==> src/rtl/pong_pkg.sv <==
// Shared constants, state encoding and helpers for the pong engine.
// Default geometry lives here; the engine re-derives its working constants
// from its own parameters so that non-default builds stay consistent.
package pong_pkg;

    localparam int DEF_SCREEN_W   = 640;
    localparam int DEF_SCREEN_H   = 480;
    localparam int DEF_PAD_W      = 64;
    localparam int DEF_PAD_H      = 8;
    localparam int DEF_BALL_SZ    = 8;
    localparam int DEF_BALL_STEP  = 2;
    localparam int DEF_PAD_STEP   = 4;
    localparam int DEF_HOLD_FRAMES = 60;
    localparam int DEF_WIN_SCORE  = 9;

    // Direction encodings: dx 1 = right, dy 1 = down (screen y grows downward).
    localparam logic DIR_RIGHT = 1'b1;
    localparam logic DIR_LEFT  = 1'b0;
    localparam logic DIR_DOWN  = 1'b1;
    localparam logic DIR_UP    = 1'b0;

    typedef enum logic [1:0] {
        ST_SERVE    = 2'd0,
        ST_PLAY     = 2'd1,
        ST_SCORED   = 2'd2,
        ST_GAMEOVER = 2'd3
    } state_t;

    // Top-left coordinate that centres an object of length size in span.
    function automatic int centre_of(input int span, input int size);
        return (span - size) / 2;
    endfunction

    // One paddle step: left-only / right-only move with saturation, else hold.
    function automatic logic [9:0] pad_move(input logic [9:0] pos,
                                            input logic       go_left,
                                            input logic       go_right,
                                            input logic [9:0] step,
                                            input logic [9:0] max_pos);
        logic [10:0] sum;
        sum      = {1'b0, pos} + {1'b0, step};
        pad_move = pos;
        if (go_left && !go_right) begin
            pad_move = (pos < step) ? 10'd0 : pos - step;
        end else if (go_right && !go_left) begin
            pad_move = (sum > {1'b0, max_pos}) ? max_pos : sum[9:0];
        end
    endfunction

endpackage

==> src/rtl/sync_edge.sv <==
// Two-flop synchronizer followed by a falling-edge detector.
// The flops reset to IDLE so that a line sitting at its idle level never
// produces a pulse when reset is released.
module sync_edge #(
    parameter logic IDLE = 1'b1
) (
    input  logic i_clk,
    input  logic i_rst,
    input  logic i_async,
    output logic o_fall
);

    logic r_meta;
    logic r_sync;
    logic r_prev;

    // Synchronize the input and keep one cycle of history for edge detection.
    always_ff @(posedge i_clk or posedge i_rst) begin
        if (i_rst) begin
            r_meta <= IDLE;
            r_sync <= IDLE;
            r_prev <= IDLE;
        end else begin
            r_meta <= i_async;
            r_sync <= r_meta;
            r_prev <= r_sync;
        end
    end

    assign o_fall = r_prev & ~r_sync;

endmodule

==> src/rtl/pong_engine.sv <==
// Pong game engine: paddles, ball physics, scoring and serve/hold sequencing.
// All positional state advances once per frame, on the falling edge of the
// synchronized v_synch.
// Build option: define PONG_SCORE_EN to enable score keeping, the post-miss
// hold (SCORED) and GAMEOVER. Without it a miss returns straight to SERVE and
// the score outputs read zero; point still pulses.
module pong_engine
    import pong_pkg::*;
#(
    parameter int SCREEN_W    = DEF_SCREEN_W,
    parameter int SCREEN_H    = DEF_SCREEN_H,
    parameter int PAD_W       = DEF_PAD_W,
    parameter int PAD_H       = DEF_PAD_H,
    parameter int BALL_SZ     = DEF_BALL_SZ,
    parameter int BALL_STEP   = DEF_BALL_STEP,
    parameter int PAD_STEP    = DEF_PAD_STEP,
    parameter int HOLD_FRAMES = DEF_HOLD_FRAMES,
    parameter int WIN_SCORE   = DEF_WIN_SCORE
) (
    input  logic       pixel_clock,
    input  logic       reset,
    input  logic       v_synch,
    input  logic       up_l,
    input  logic       up_r,
    input  logic       dn_l,
    input  logic       dn_r,
    input  logic       serve,
    output logic [9:0] ballx,
    output logic [8:0] bally,
    output logic [9:0] padup,
    output logic [9:0] padwn,
    output logic [3:0] score_up,
    output logic [3:0] score_dn,
    output logic       point
);

`ifdef PONG_SCORE_EN
    localparam bit SCORE_EN = 1'b1;
`else
    localparam bit SCORE_EN = 1'b0;
`endif

    localparam logic [9:0]  X_MAX     = 10'(SCREEN_W - BALL_SZ);
    localparam logic [9:0]  PAD_MAX   = 10'(SCREEN_W - PAD_W);
    localparam logic [8:0]  Y_TOP     = 9'(PAD_H);
    localparam logic [8:0]  Y_BOT     = 9'(SCREEN_H - PAD_H - BALL_SZ);
    localparam logic [9:0]  X_CTR     = 10'(centre_of(SCREEN_W, BALL_SZ));
    localparam logic [8:0]  Y_CTR     = 9'(centre_of(SCREEN_H, BALL_SZ));
    localparam logic [9:0]  PAD_CTR   = 10'(centre_of(SCREEN_W, PAD_W));
    localparam logic [9:0]  BSTEP_X   = 10'(BALL_STEP);
    localparam logic [8:0]  BSTEP_Y   = 9'(BALL_STEP);
    localparam logic [9:0]  PSTEP     = 10'(PAD_STEP);
    localparam logic [10:0] BALL_SZ_W = 11'(BALL_SZ);
    localparam logic [10:0] PAD_W_W   = 11'(PAD_W);
    localparam logic [3:0]  WIN       = 4'(WIN_SCORE);
    localparam logic [15:0] HOLD_LAST = 16'(HOLD_FRAMES - 1);
    localparam int          NUM_BTN   = 5;

    // ---------------------------------------------------------------
    // Input synchronization
    // ---------------------------------------------------------------
    logic                 w_tick;
    logic [NUM_BTN-1:0]   w_btn_raw;
    logic [NUM_BTN-1:0]   w_btn_sync;
    logic                 w_up_l, w_up_r, w_dn_l, w_dn_r, w_serve;

    sync_edge #(.IDLE(1'b1)) u_vsync (
        .i_clk   (pixel_clock),
        .i_rst   (reset),
        .i_async (v_synch),
        .o_fall  (w_tick)
    );

    assign w_btn_raw = {serve, dn_r, dn_l, up_r, up_l};

    for (genvar gi = 0; gi < NUM_BTN; gi++) begin : g_btn_sync
        logic r_meta;
        logic r_sync;
        // Two-flop synchronizer for one button; buttons idle low.
        always_ff @(posedge pixel_clock or posedge reset) begin
            if (reset) begin
                r_meta <= 1'b0;
                r_sync <= 1'b0;
            end else begin
                r_meta <= w_btn_raw[gi];
                r_sync <= r_meta;
            end
        end
        assign w_btn_sync[gi] = r_sync;
    end

    assign w_up_l  = w_btn_sync[0];
    assign w_up_r  = w_btn_sync[1];
    assign w_dn_l  = w_btn_sync[2];
    assign w_dn_r  = w_btn_sync[3];
    assign w_serve = w_btn_sync[4];

    // ---------------------------------------------------------------
    // Game state
    // ---------------------------------------------------------------
    state_t      r_state, w_state_next;
    logic [9:0]  r_ballx, w_ballx_next;
    logic [8:0]  r_bally, w_bally_next;
    logic [9:0]  r_padup, w_padup_next;
    logic [9:0]  r_padwn, w_padwn_next;
    logic [3:0]  r_score_up, w_score_up_next;
    logic [3:0]  r_score_dn, w_score_dn_next;
    logic        r_dx, w_dx_next;
    logic        r_dy, w_dy_next;
    logic        r_serve_dx, w_serve_dx_next;
    logic [15:0] r_hold, w_hold_next;
    logic        r_point, w_point_next;

    // Candidate ball motion for a PLAY tick, including wall/paddle reflection.
    logic [9:0]  w_mv_x;
    logic [8:0]  w_mv_y;
    logic        w_mv_dx, w_mv_dy;
    logic        w_miss, w_miss_top;
    logic        w_hit_up, w_hit_dn;

    // Paddle overlap uses the ball and paddle positions as they stand before the tick.
    assign w_hit_up = (({1'b0, r_ballx} + BALL_SZ_W) > {1'b0, r_padup}) &&
                      ({1'b0, r_ballx} < ({1'b0, r_padup} + PAD_W_W));
    assign w_hit_dn = (({1'b0, r_ballx} + BALL_SZ_W) > {1'b0, r_padwn}) &&
                      ({1'b0, r_ballx} < ({1'b0, r_padwn} + PAD_W_W));

    // Ball motion: x and y are resolved independently so a corner hit reflects both.
    always_comb begin
        w_mv_x     = r_ballx;
        w_mv_dx    = r_dx;
        w_mv_y     = r_bally;
        w_mv_dy    = r_dy;
        w_miss     = 1'b0;
        w_miss_top = 1'b0;

        if (r_dx == DIR_RIGHT) begin
            if ((r_ballx + BSTEP_X) >= X_MAX) begin
                w_mv_x  = X_MAX;
                w_mv_dx = DIR_LEFT;
            end else begin
                w_mv_x = r_ballx + BSTEP_X;
            end
        end else begin
            if (r_ballx <= BSTEP_X) begin
                w_mv_x  = 10'd0;
                w_mv_dx = DIR_RIGHT;
            end else begin
                w_mv_x = r_ballx - BSTEP_X;
            end
        end

        if (r_dy == DIR_UP) begin
            if (r_bally <= (Y_TOP + BSTEP_Y)) begin
                if (w_hit_up) begin
                    w_mv_y  = Y_TOP;
                    w_mv_dy = DIR_DOWN;
                end else begin
                    w_miss     = 1'b1;
                    w_miss_top = 1'b1;
                end
            end else begin
                w_mv_y = r_bally - BSTEP_Y;
            end
        end else begin
            if ((r_bally + BSTEP_Y) >= Y_BOT) begin
                if (w_hit_dn) begin
                    w_mv_y  = Y_BOT;
                    w_mv_dy = DIR_UP;
                end else begin
                    w_miss = 1'b1;
                end
            end else begin
                w_mv_y = r_bally + BSTEP_Y;
            end
        end
    end

    // Next-state and next-value logic, applied only on a frame tick.
    always_comb begin
        w_state_next    = r_state;
        w_ballx_next    = r_ballx;
        w_bally_next    = r_bally;
        w_padup_next    = r_padup;
        w_padwn_next    = r_padwn;
        w_score_up_next = r_score_up;
        w_score_dn_next = r_score_dn;
        w_dx_next       = r_dx;
        w_dy_next       = r_dy;
        w_serve_dx_next = r_serve_dx;
        w_hold_next     = r_hold;
        w_point_next    = 1'b0;

        if (r_state != ST_GAMEOVER) begin
            w_padup_next = pad_move(r_padup, w_up_l, w_up_r, PSTEP, PAD_MAX);
            w_padwn_next = pad_move(r_padwn, w_dn_l, w_dn_r, PSTEP, PAD_MAX);
        end

        case (r_state)
            ST_SERVE: begin
                if (w_serve) begin
                    w_state_next = ST_PLAY;
                end
            end
            ST_PLAY: begin
                if (w_miss) begin
                    // Ball stays where it was; next serve heads toward the loser
                    // and alternates its horizontal direction.
                    w_point_next    = 1'b1;
                    w_dy_next       = w_miss_top ? DIR_UP : DIR_DOWN;
                    w_dx_next       = ~r_serve_dx;
                    w_serve_dx_next = ~r_serve_dx;
                    if (SCORE_EN) begin
                        if (w_miss_top) begin
                            w_score_dn_next = (r_score_dn >= WIN) ? WIN : r_score_dn + 4'd1;
                        end else begin
                            w_score_up_next = (r_score_up >= WIN) ? WIN : r_score_up + 4'd1;
                        end
                        if ((w_score_up_next == WIN) || (w_score_dn_next == WIN)) begin
                            w_state_next = ST_GAMEOVER;
                        end else begin
                            w_state_next = ST_SCORED;
                            w_hold_next  = 16'd0;
                        end
                    end else begin
                        w_state_next = ST_SERVE;
                        w_ballx_next = X_CTR;
                        w_bally_next = Y_CTR;
                    end
                end else begin
                    w_ballx_next = w_mv_x;
                    w_bally_next = w_mv_y;
                    w_dx_next    = w_mv_dx;
                    w_dy_next    = w_mv_dy;
                end
            end
            ST_SCORED: begin
                if (r_hold == HOLD_LAST) begin
                    w_hold_next  = 16'd0;
                    w_state_next = ST_SERVE;
                    w_ballx_next = X_CTR;
                    w_bally_next = Y_CTR;
                end else begin
                    w_hold_next = r_hold + 16'd1;
                end
            end
            ST_GAMEOVER: begin
                if (w_serve) begin
                    w_score_up_next = 4'd0;
                    w_score_dn_next = 4'd0;
                    w_state_next    = ST_SERVE;
                    w_ballx_next    = X_CTR;
                    w_bally_next    = Y_CTR;
                end
            end
            default: begin
                w_state_next = ST_SERVE;
            end
        endcase
    end

    // State register: everything positional moves only on the frame tick.
    always_ff @(posedge pixel_clock or posedge reset) begin
        if (reset) begin
            r_state    <= ST_SERVE;
            r_ballx    <= X_CTR;
            r_bally    <= Y_CTR;
            r_padup    <= PAD_CTR;
            r_padwn    <= PAD_CTR;
            r_score_up <= 4'd0;
            r_score_dn <= 4'd0;
            r_dx       <= DIR_RIGHT;
            r_dy       <= DIR_DOWN;
            r_serve_dx <= DIR_RIGHT;
            r_hold     <= 16'd0;
            r_point    <= 1'b0;
        end else begin
            r_point <= w_tick & w_point_next;
            if (w_tick) begin
                r_state    <= w_state_next;
                r_ballx    <= w_ballx_next;
                r_bally    <= w_bally_next;
                r_padup    <= w_padup_next;
                r_padwn    <= w_padwn_next;
                r_score_up <= w_score_up_next;
                r_score_dn <= w_score_dn_next;
                r_dx       <= w_dx_next;
                r_dy       <= w_dy_next;
                r_serve_dx <= w_serve_dx_next;
                r_hold     <= w_hold_next;
            end
        end
    end

    assign ballx    = r_ballx;
    assign bally    = r_bally;
    assign padup    = r_padup;
    assign padwn    = r_padwn;
    assign score_up = SCORE_EN ? r_score_up : 4'd0;
    assign score_dn = SCORE_EN ? r_score_dn : 4'd0;
    assign point    = r_point;

endmodule
==> config.mk <==
export PLATFORM = ihp-sg13g2
export DESIGN_NAME = pong_engine
export DESIGN_NICKNAME = d
export VERILOG_FILES = /design/src/rtl/pong_pkg.sv /design/src/rtl/sync_edge.sv /design/src/rtl/pong_engine.sv
export SDC_FILE = /design/constraint.sdc
export NUM_CORES = 1
export LEC_CHECK = 0
export ABC_AREA = 1
export CORE_MARGIN = 20
export CORE_UTILIZATION = 55
export DETAILED_ROUTE_END_ITERATION = 12
export DONT_BUFFER_PORTS = 1
export PLACE_DENSITY = 0.72
export SETUP_SLACK_MARGIN = 0.5
export SKIP_LAST_GASP = 1
export SYNTH_ARGS = -nofsm -noshare
export SYNTH_HDL_FRONTEND = slang
export SYNTH_HIERARCHICAL = 1
export SYNTH_SLANG_ARGS = --single-unit
==> constraint.sdc <==
create_clock -name pixel_clock -period 2.7 [get_ports pixel_clock]
set_input_delay 0.27 -clock pixel_clock [delete_from_list [all_inputs] [get_ports pixel_clock]]
set_output_delay 0.27 -clock pixel_clock [all_outputs]
set_load 0.02 [all_outputs]
After elaboration in Yosys (flattened, before gate mapping):

Cells that the tools add are included.

* $add $sub $neg: 12
* magnitude comparators: 12
* eq/ne operators: 11
* muxes and demuxes: 48
* bitwise operators: 4
* reduce and logical (&&, ||, !) cells: 22

Operators with widths (count)
* 10-bit two-way mux: 14
* 9-bit two-way mux: 8
* 10-bit case mux with 3 select lines: 1
* 9-bit case mux with 3 select lines: 1
* 10-bit by 3-bit adder with 11-bit output (second input constant): 2
* 10-bit by 7-bit adder with 11-bit output (second input constant): 2
* 11-bit by 10-bit greater-than comparator with 1-bit output: 2
* 11-bit by 10-bit greater-than comparator with 1-bit output (second input constant): 2
* 10-bit by 11-bit less-than comparator with 1-bit output: 2
* 10-bit by 3-bit less-than comparator with 1-bit output (second input constant): 2
* 10-bit by 3-bit subtractor with 10-bit output (second input constant): 2
* 1-bit two-way mux: 18
* 16-bit by 1-bit adder with 16-bit output (second input constant): 1
* 16-bit by 6-bit equality test with 1-bit output (second input constant): 1
* 16-bit two-way mux: 1
* 10-bit by 4-bit adder with 11-bit output (second input constant): 1
* 10-bit by 2-bit adder with 10-bit output (second input constant): 1
* 10-bit greater-or-equal comparator (second input constant): 1
* 10-bit by 2-bit less-or-equal comparator with 1-bit output (second input constant): 1
* 2-bit inequality test (second input constant): 5
* 5-bit inequality test (second input constant): 2
* 10-bit by 2-bit subtractor with 10-bit output (second input constant): 1
* 9-bit by 2-bit adder with 9-bit output (second input constant): 1
* 9-bit greater-or-equal comparator (second input constant): 1
* 18 further kinds: 36

* flip-flop bits (word level): 74
* input port bits: 8
* output and inout port bits: 48
* word-level logic and storage cells: 132

Logic depth before layout (Yosys ltp):

Gate-level depths: netlist of the first run.

* depth after elaboration: 9
* gate-level depth with buffers: 22
* depth with buffers taken out: 20

Hierarchy:

Netlist of the first run, hierarchy kept.

By module, submodules not included
* pong_engine: times used 1, cells each 567, area each 6877.5 sq um, seq. area each 2351.5 sq um
* sync_edge: times used 1, cells each 7, area each 176.0 sq um, seq. area each 147.0 sq um

Worst setup path after synthesis of the first run:

OpenSTA, ideal clock, no wires.

* kind: flip-flop to flip-flop
* start point: reg r_bally[1] (netlist: bally[1])
* end point: reg r_ballx[2] (netlist: ballx[2])
* arrival time: 1.389 ns
* data required time: 2.574 ns
* path slack: 1.185 ns
* stages on the path, launching flop included: 20
* path buffers: 1
* period minus slack after synthesis: 1.515 ns
* cells stage by stage: dfrbpq_1 > inv_2 > nor2_2 > nand2_2 > nor2_2 > inv_1 > nor2_2 > inv_2 > nor2_1 > xnor2_1 > inv_1 > nor2_2 > inv_2 > nor2_2 > nand2_2 > nand2_2 > nor2_2 > buf_8 > nand2_2 > o21ai_1

* cells in the longest elaborated chain, start to end: 6
* elaborated cells between the ends (all ways): 8
* classes of those cells: 1 x add/sub; 2 x order compare; 5 x mux

Ends and longest elaborated chain
* start: declaration: RTL line pong_engine.sv:103 `logic [8:0] r_bally, w_bally_next;`
* start signal: assignment: RTL line pong_engine.sv:281 `r_bally <= w_bally_next;`
* 9-bit by 2-bit adder with 9-bit output: RTL line pong_engine.sv:165 `if ((r_bally + BSTEP_Y) >= Y_BOT) begin`
* 9-bit greater-or-equal comparator: RTL line pong_engine.sv:165
* 1-bit two-way mux: RTL line pong_engine.sv:165
* 1-bit two-way mux (*): RTL line pong_engine.sv:152 `if (r_dy == DIR_UP) begin`
* 10-bit two-way mux (*): RTL line pong_engine.sv:205 `if (w_miss) begin`
* 10-bit case mux with 3 select lines (*): RTL line pong_engine.sv:198 `case (r_state)`
* end signal: assignment: RTL line pong_engine.sv:280 `r_ballx <= w_ballx_next;`
* end: declaration: RTL line pong_engine.sv:102 `logic [9:0] r_ballx, w_ballx_next;`

Every way passes the cells marked *; elsewhere a longest branch is shown, timed or not.
A chain may end at the register's enable or synchronous reset.

Worst setup path after layout of the first run:

* start point: reg r_ballx[5] (netlist: ballx[5])
* end point: reg r_ballx[8] (netlist: ballx[8])

* cells in the longest elaborated chain, start to end: 8
* elaborated cells between the ends (all ways): 21
* classes of those cells: 3 x add/sub; 6 x order compare; 10 x mux; 2 x reduce/logical

Ends and longest elaborated chain (RTL line)
* 10-bit by 4-bit adder with 11-bit output: pong_engine.sv:122, pong_engine.sv:124
* 11-bit by 10-bit greater-than comparator with 1-bit output, on equally long branches: pong_engine.sv:122, pong_engine.sv:124
* 1-bit logical AND, on equally long branches: pong_engine.sv:122, pong_engine.sv:124
* 1-bit two-way mux, on equally long branches: pong_engine.sv:154, pong_engine.sv:166
* 1-bit two-way mux, on equally long branches: pong_engine.sv:153, pong_engine.sv:165
* 1-bit two-way mux: pong_engine.sv:152
* 10-bit two-way mux (*): pong_engine.sv:205
* 10-bit case mux with 3 select lines (*): pong_engine.sv:198

Marks and branches as above.

==> results of run 1 <==
-- registers in the layout (all words and copies together) (netlist names) --
| register | cells |
|---|---|
| u_vsync/r_meta | 1 |
| padup | 8 |
| ballx | 9 |
| bally | 8 |
| r_serve_dx | 1 |
| point | 1 |
| r_dx | 1 |
| g_btn_sync.r_sync | 5 |
| padwn | 8 |
| u_vsync/r_sync | 1 |
| r_state | 1 |
| g_btn_sync.r_meta | 5 |
| u_vsync/r_prev | 1 |
| r_dy | 1 |
-- Yosys cell counts (5+ instances only) --
master	n
sg13g2_a21oi_1	31
sg13g2_a22oi_1	24
sg13g2_buf_1	19
sg13g2_buf_4	5
sg13g2_dfrbpq_1	51
sg13g2_inv_1	76
sg13g2_inv_2	12
sg13g2_nand2_1	102
sg13g2_nand2_2	26
sg13g2_nand2b_1	6
sg13g2_nand3_1	32
sg13g2_nand4_1	6
sg13g2_nor2_1	59
sg13g2_nor2_2	11
sg13g2_nor3_1	8
sg13g2_nor4_1	5
sg13g2_o21ai_1	55
sg13g2_xnor2_1	20
-- area by class of cell --
class	instances	area, um^2	area share (%)
Multi-Input combinational cell	399	3610	51.6
Sequential cell	51	2500	35.7
Inverter	89	512	7.32
Clock buffer	9	131	1.87
Timing Repair Buffer	16	118	1.69
Tie cell	14	102	1.45
Clock inverter	5	27.2	0.389
-- power by group through the flow --
| stage | logic, mW | clock network, mW | registers (mW) |
|---|---|---|---|
| final | 1.54 | 0.306 | 1.62 |
| after floorplan | 1.42 | 0 | 1.51 |
| after CTS | 1.53 | 0.316 | 1.63 |
| after global routing | 1.72 | 0.347 | 1.66 |
| after detailed placement | 1.52 | 0 | 1.64 |
| after global placement | 1.51 | 0 | 1.64 |
-- worst register-to-register path: stages, from the launching register on --
cell and delay [ns]:
sg13g2_dfrbpq_1 0.25, sg13g2_inv_1 0.13, sg13g2_buf_1 0.21, sg13g2_a21oi_1 0.12
sg13g2_o21ai_1 0.07, sg13g2_nand2_1 0.05, sg13g2_nand3_1 0.07, sg13g2_nand3_1 0.06
sg13g2_nand2_1 0.06, sg13g2_o21ai_1 0.15, sg13g2_nand2_2 0.09, sg13g2_nand2_2 0.06
sg13g2_nand2_2 0.08, sg13g2_nor2_2 0.13, sg13g2_buf_2 0.19, sg13g2_nand2_1 0.07
sg13g2_o21ai_1 0.05
-- what timing repair did --
item                                    in CTS  in global routing
resized for setup                            0                  1
endpoints found under the setup margin       0                  8
setup buffers                                0                  0
-- per-stage QoR --
| stage | util (%) | cell area, um^2 | hold slack, ns |
|---|---|---|---|
| 6_report | 56.6 | 6990 | 0.0596 |
| 5_1_grt | 56.6 | 6990 | 0.0261 |
| 4_1_cts | 56.5 | 6990 | 0.0470 |
| 3_5_place_dp | 55.3 | 6830 | 0.184 |
| 3_3_place_gp | 55.3 | 6830 | 0.184 |
| 2_1_floorplan | - | 7150 | 0.184 |
-- metal layers --
metal / part of all wire (%) / routed length (um) / track usage (%)
Metal5: 0 / 0 / 0
Metal4: 3.9 / 519 / 0.175
Metal3: 46 / 6100 / 12.8
Metal2: 50 / 6590 / 18.7
-- final timing paths --
kind / endpoint / slack (ns) / depth (start not counted) / from
worst max-delay path: ballx[8]$_DFFE_PP1P_ / 0.74 / 16 / ballx[5]$_DFFE_PP1P_
worst min-delay path: g_btn_sync[0].r_meta$_DFF_PP0_ / 0.06 / 0 / up_l
worst max register to register: ballx[8]$_DFFE_PP1P_ / 0.74 / 16 / ballx[5]$_DFFE_PP1P_
worst min register to register: g_btn_sync[4].r_sync$_DFF_PP0_ / 0.19 / 0 / g_btn_sync[4].r_meta$_DFF_PP0_
max in group asynchronous: padwn[3]$_DFFE_PP0P_ / 1.79 / 4 / reset
min in group asynchronous: g_btn_sync[3].r_meta$_DFF_PP0_ / 0.20 / 1 / reset
-- cell families (layout without fill, tap and decap cells) --
| logic type | Yosys count | count (layout) | synth area share, % |
|---|---|---|---|
| multiplexers | 1 | 1 | 0.257 |
| XOR/XNOR | 20 | 20 | 4.12 |
| AO/OA/AOI/OAI | 115 | 115 | 15.7 |
| flip-flops | 51 | 51 | 35.4 |
| other | 1 | 14 | 0.103 |
| AND/OR/NAND/NOR | 263 | 263 | 31.0 |
| buffers and inverters | 123 | 119 | 13.4 |
==> reports/summary.txt, run 1 <==
=======================================================================================
Run status                                                                 complete, no violations
RSZ-0062 raised after global routing                                              false
Number of top-level design ports                                                     56
Number of maximum-capacitance constraint violations                                   0
Cell at the root of the clock tree                                         sg13g2_buf_4
Reg power frac                                                                    46.8%
Dominant cell type by area after synthesis                                 sg13g2_dfrbpq_1
Total Neg Setup Slack                                                              0 ns
DP Wirelength                                                                  10600 um
Number of warnings printed during yosys synthesis                                     4
Standard-cell row count                                                              29
Antenna violations before repair                                                      0
Drt total wl                                                                   13200 um
Worst hold-check path type                                                    in -> reg
Gp weighted congestion                                                            0.526
Fin worst setup slack                                                          0.736 ns
Final hold violations                                                                 0
Area contributors post-synth                                               sg13g2_dfrbpq_1 (35%), sg13g2_nand2_1 (10%), sg13g2_o21ai_1 (7.1%)
TritonCTS clock tree                                                               done
Clock slew at reported path FFs                                                 0.05 ns
Worst-path cell chain                                                      inv_1 > buf_1 > a21oi_1 > o21ai_1 > nand2_1 > nand3_1 > nand3_1 > nand2_1 > o21ai_1 > nand2_2 > nand2_2 > nand2_2 > nor2_2 > buf_2 > nand2_1 > o21ai_1
Highest clock rate                                                            0.509 GHz
Number of sinks handled by clock tree synthesis                                      51
Worst max-slew margin expressed relative to the limit                             83.2%
Quantity of hold-fixing buffers added after cts                                       0
Maximum number of buffers from clock root to sink                                     2
Buffers added on ports                                                                0
Global-route total usage across every layer                                       7.75%
DRT antenna net count                                                                 0
Standard cell core area                                                      12400 um^2
H-tree levels                                                                         3
Detailed Routing Iterations Pass 1                                                    4
Vias in the first global route                                                     3630
Data arrival, critical path                                                     2.07 ns
Cell-internal power                                                             2.00 mW
Die boundary height                                                              153 um
Proportion of layout cells with a drive suffix above 1                            10.6%
Avg Cell Area, Syn                                                            12.3 um^2
Non-filler instance count after layout                                              583
Critical path startpoint category                                              register
Starting density of the core                                                      57.1%
Wire length of the first global-routing pass                                   21500 um
Net switching fraction of the power                                               42.3%
Crit path required time                                                         2.81 ns
WL/cell                                                                         22.7 um
Most common cell after layout, fill and taps aside                         sg13g2_nand2_1
Worst path max stage delay                                                      0.25 ns
Tap Cells                                                                             0
Count of state elements after synthesis                                              51
Worst setup path category                                                    reg -> reg
Post-synthesis to final-layout area growth                                      -0.874%
Gate power share                                                                  44.4%
Number of remaining DRC errors                                                        0
Avg Vias per Cell                                                                  6.30
Die area                                                                     23500 um^2
Standard cell with the maximum stage delay on the critical path            sg13g2_dfrbpq_1
Static leakage                                                                   359 nW
Final Slew Violations                                                                 0
Critical Path Sink Type                                                        register
Top delay family on crit path                                              simple AND/OR/NAND/NOR gates
Setup Skew                                                                   0.00727 ns
Commonest cells after routing, fill and taps aside                         sg13g2_nand2_1 (102), sg13g2_inv_1 (81), sg13g2_nor2_1 (59)
Fill count                                                                          716
Die X-Extent                                                                     153 um
Slew at the pin with the worst max-slew slack                                  0.420 ns
Worst path bufs/invs                                                                  3
Fin crit share                                                                    72.8%
Switching power                                                                 1.46 mW
Inserted Diodes                                                                       0
Top-area cell type share of the netlist area                                      35.4%
Pwr dens                                                                    495 nW/um^2
Post-place setup slack                                                         0.687 ns
Period minus WS final                                                           1.96 ns
Inserted Clock Buffers                                                                9
Gate count after technology mapping                                                 574
Placed Instances                                                                    569
Clock share of power                                                               8.8%
Maximum number of pins on one net before global-route repair                          9
Number of violations reported at the end of detailed-routing iteration 0            207
Count of vias placed by the detailed router                                        3671
Max-fanout violation count                                                            0
Prevailing post-synth register cell                                        sg13g2_dfrbpq_1
Maximum fanout encountered on the critical timing path                                8
Remaining global-route overflow                                                       0
Post-synthesis cell type count                                                       30
Setup Viol. Count Final                                                               0
Worst-Skew Late Latency                                                         0.24 ns
Total design power                                                              3.46 mW
Net count reported at finish                                                        588
Register area share after synthesis                                               35.4%
Cell area after synthesis                                                     7050 um^2
Maximum VDD drop                                                                7.33 mV
=======================================================================================
(Power assumes the default switching activity.)
==> run 2, diff against run 1 <==
ABC_AREA = 0   (was 1)
PLACE_DENSITY = 0.75   (was 0.72)
clock period = 1.6 ns   (was 2.7 ns; I/O delays follow)
==> run 2 against run 1 <==
The flow now finishes with violations (negative setup slack). Register-to-register slack got worse by 0.85 ns. Highest routed layer is now Metal5. Critical path depth fell by 6. Critical path type unchanged. Routed wire length rose by 33%. Cell count rose by 27%. Flip-flop and latch count did not move. Global-route usage rose by 1.8 points. Clock skew rose by 0.0034 ns. Largest power group is now combinational cells. Worst hold slack improved by 0.050 ns. Maximum frequency rose by 15%. Synthesized cell count rose by 4.9%.
==> reports/summary.txt, run 2 <==
=======================================================================================
Post-synthesis cell type count                                                       36   was 30
Worst-Skew Late Latency                                                         0.23 ns   was 0.24 ns
Most repeated cell in the gate-level netlist after synthesis               sg13g2_o21ai_1   was sg13g2_nand2_1
Maximum fanout encountered on the critical timing path                                5   was 8
Final Slew Violations                                                                 0   unchanged
Main combinational cell family by area after synthesis                     simple AND/OR/NAND/NOR gates   unchanged
Post-synthesis mux area share                                                    0.240%   was 0.257%
DRT antenna net count                                                                 0   unchanged
Final hold violations                                                                 0   unchanged
Antenna violations before repair                                                      0   unchanged
H-tree levels                                                                         3   unchanged
Gate count after technology mapping                                                 602   was 574
Worst setup path category                                                    reg -> reg   unchanged
Maximum number of pins on one net before global-route repair                          9   unchanged
Die boundary height                                                              157 um   was 153 um
Number of warnings printed during yosys synthesis                                     4   unchanged
Switching power                                                                 2.71 mW   was 1.46 mW
Maximum VDD drop                                                                18.5 mV   was 7.33 mV
Net count reported at finish                                                        744   was 588
Number of flip-flops under the largest register name                                  9   unchanged
Final Hold Slack                                                               0.110 ns   was 0.0596 ns
Worst reg2reg path endpoint                                                bally[8]$_DFFE_PP0P_   was ballx[8]$_DFFE_PP1P_
Post-synthesis xor/xnor area fraction                                             1.34%   was 4.12%
Simple-Gate Fraction of Synth Area                                                29.1%   was 31.0%
Most common cell after layout, fill and taps aside                         sg13g2_buf_1   was sg13g2_nand2_1
Number of maximum-capacitance constraint violations                                   0   unchanged
Inserted Diodes                                                                       0   unchanged
Maximum number of buffers from clock root to sink                                     2   unchanged
Wire length on Metal4                                                           1450 um   was 519 um
Remaining global-route overflow                                                       0   unchanged
Crit path required time                                                         1.70 ns   was 2.81 ns
Setup Viol. Count Final                                                              20   was 0
Detailed Routing Iterations Pass 1                                                    5   was 4
Synth cell count leaders                                                   sg13g2_o21ai_1 (81), sg13g2_buf_1 (54), sg13g2_nor2_1 (53)   was sg13g2_nand2_1 (102), sg13g2_inv_1 (76), sg13g2_nor2_1 (59)
Commonest cells after routing, fill and taps aside                         sg13g2_buf_1 (135), sg13g2_o21ai_1 (81), sg13g2_nor2_1 (48)   was sg13g2_nand2_1 (102), sg13g2_inv_1 (81), sg13g2_nor2_1 (59)
Die X-Extent                                                                     157 um   was 153 um
Fin worst setup slack                                                         -0.110 ns   was 0.736 ns
Pwr dens                                                                    744 nW/um^2   was 495 nW/um^2
Die area                                                                     24700 um^2   was 23500 um^2
Net switching fraction of the power                                               40.3%   was 42.3%
Vias in the first global route                                                     4544   was 3630
Count of vias placed by the detailed router                                        4930   was 3671
Post-synthesis to final-layout area growth                                        19.4%   was -0.874%
Cell area after synthesis                                                     7560 um^2   was 7050 um^2
Critical path startpoint category                                              register   unchanged
Standard-cell row count                                                              30   was 29
Length of routed wiring on Metal2                                               8530 um   was 6590 um
Depth of the worst register-to-register path                                         10   was 16
Avg Cell Area, Syn                                                            12.6 um^2   was 12.3 um^2
Period minus WS final                                                           1.71 ns   was 1.96 ns
Max-fanout violation count                                                            0   unchanged
Area contributors post-synth                                               sg13g2_dfrbpq_1 (33%), sg13g2_o21ai_1 (9.7%), sg13g2_buf_1 (5.2%)   was sg13g2_dfrbpq_1 (35%), sg13g2_nand2_1 (10%), sg13g2_o21ai_1 (7.1%)
Run status                                                                 finished, violations left   was complete, no violations
Metal3 wire length                                                              7510 um   was 6100 um
Buffers added on ports                                                                0   unchanged
Cell at the root of the clock tree                                         sg13g2_buf_4   unchanged
WL/cell                                                                         23.7 um   was 22.7 um
Avg Vias per Cell                                                                  6.65   was 6.30
Setup Skew                                                                    0.0106 ns   was 0.00727 ns
Fill count                                                                          687   was 716
DP Wirelength                                                                  13100 um   was 10600 um
Standard cell core area                                                      13200 um^2   was 12400 um^2
Global-route total usage across every layer                                       9.53%   was 7.75%
Fin crit share                                                                     107%   was 72.8%
Design area                                                                   9020 um^2   was 6990 um^2
Cell-internal power                                                             4.01 mW   was 2.00 mW
Reg-to-reg slack, setup                                                        -0.11 ns   was 0.74 ns
Worst max-slew margin expressed relative to the limit                             90.0%   was 83.2%
Static leakage                                                                   309 nW   was 359 nW
Post-place setup slack                                                        -0.108 ns   was 0.687 ns
Data arrival, critical path                                                     1.81 ns   was 2.07 ns
Launch point of the worst reg-to-reg path                                  ballx[4]$_DFFE_PP1P_   was ballx[5]$_DFFE_PP1P_
Count of state elements after synthesis                                              51   unchanged
TritonCTS clock tree                                                               done   unchanged
Register area share after synthesis                                               33.1%   was 35.4%
Number of top-level design ports                                                     56   unchanged
Area of placed instances                                                      7990 um^2   was 6830 um^2
RSZ-0062 raised after global routing                                               true   was false
Gate power share                                                                  54.6%   was 44.4%
Drt total wl                                                                   17600 um   was 13200 um
Critical Path Sink Type                                                        register   unchanged
Reg power frac                                                                    37.5%   was 46.8%
Dominant cell type by area after synthesis                                 sg13g2_dfrbpq_1   unchanged
Number of remaining DRC errors                                                        0   unchanged
Number of sinks handled by clock tree synthesis                                      51   unchanged
Proportion of layout cells with a drive suffix above 1                            14.6%   was 10.6%
Wire length of the first global-routing pass                                   27800 um   was 21500 um
Tap Cells                                                                             0   unchanged
Inserted Clock Buffers                                                                9   unchanged
Violations in the final reports                                            negative setup slack
Compound-Gate Fraction of Synth Area                                              24.8%   was 15.7%
Gp weighted congestion                                                            0.519   was 0.526
Worst hold-check path type                                                  in -> async   was in -> reg
Highest clock rate                                                            0.585 GHz   was 0.509 GHz
Clock share of power                                                               7.9%   was 8.8%
Clock slew at reported path FFs                                                 0.05 ns   about the same
Number of violations reported at the end of detailed-routing iteration 0            346   was 207
Prevailing post-synth register cell                                        sg13g2_dfrbpq_1   unchanged
Top-area cell type share of the netlist area                                      33.1%   was 35.4%
Total design power                                                              6.72 mW   was 3.46 mW
Slew at the pin with the worst max-slew slack                                  0.252 ns   was 0.420 ns
Starting density of the core                                                      57.1%   about the same
=======================================================================================
[run 2: cell count changes in the layout (fill, tap and decap cells not counted), sizes merged, moves of 26 or more]
cell | before | now
buf | 25 | 186
nand2 | 128 | 38
inv | 94 | 45
o21ai | 55 | 81
[run 2: area by class of cell]
type | count | area [um^2] | area share [%]
repair buffers | 181 | 1630 | 18.1
inverters | 40 | 236 | 2.61
clock buffers | 11 | 145 | 1.61
tie cells | 14 | 102 | 1.13
multi-input cells | 439 | 4350 | 48.3
flip-flops and latches | 51 | 2520 | 28.0
clock inverters | 5 | 27.2 | 0.302
[run 2: power by group through the flow]
stage                     Sequential [mW]  Combinational, mW  Clock, mW
after global placement               2.51               2.99          0
final                                2.52               3.67      0.530
after global routing                 2.56               4.01      0.586
after floorplan                      2.45               2.49          0
after detailed placement             2.53               3.06          0
after CTS                            2.52               3.42      0.544
[run 2: worst max-delay path by stage]
stage                                     from                      to  slack (ns)  cells past startpoint
after floorplan           ballx[3]$_DFFE_PP1P_    ballx[1]$_DFFE_PP0P_        0.07                     11
after global placement    ballx[3]$_DFFE_PP1P_    bally[7]$_DFFE_PP1P_       -0.01                     10
after detailed placement  ballx[3]$_DFFE_PP1P_    bally[7]$_DFFE_PP1P_       -0.11                     10
after CTS                 ballx[4]$_DFFE_PP1P_  r_serve_dx$_DFFE_PP1P_       -0.07                     10
after global routing      ballx[4]$_DFFE_PP1P_    bally[8]$_DFFE_PP0P_       -0.22                     10
final                     ballx[4]$_DFFE_PP1P_    bally[8]$_DFFE_PP0P_       -0.11                     10
[run 2: cell families after synthesis]
group,count (synthesis)
compound gates,185
simple gates,246
mux,1
xor+xnor,7
other cells,1
flops,51
buf+inv,111
[run 2: per-layer routing]
layer	global-route usage (%)	part of all wire, %	up-vias
Metal1	-	-	2387
Metal2	24.0	48	2225
Metal3	14.9	43	307
Metal4	0.376	8.2	11
Metal5	0	0.55	-
[run 2: critical path, stage by stage (launching register included)]
cell and delay [ns]:
sg13g2_dfrbpq_2 0.20, sg13g2_or3_1 0.16, sg13g2_buf_2 0.09, sg13g2_nor4_2 0.18
sg13g2_nor3_1 0.07, sg13g2_a221oi_1 0.20, sg13g2_a21o_1 0.15, sg13g2_and4_2 0.24
sg13g2_buf_8 0.11, sg13g2_nand3_1 0.09, sg13g2_a22oi_1 0.09
[run 2: timing repair]
action,CTS,global route
hold endpoints to repair,6,0
gates resized for setup,55,28
pin swaps,31,16
setup buffers,33,20
endpoints found under the setup margin,40,40
hold buffers,6,0
[run 2: stage by stage]
stage,setup TNS (ns),instances,utilization (%)
2_1_floorplan,0,615,-
3_3_place_gp,-0.0164,666,60.4
3_5_place_dp,-0.734,666,60.4
4_1_cts,-0.576,721,66.2
5_1_grt,-3.47,741,68.2
6_report,-1.13,741,68.2
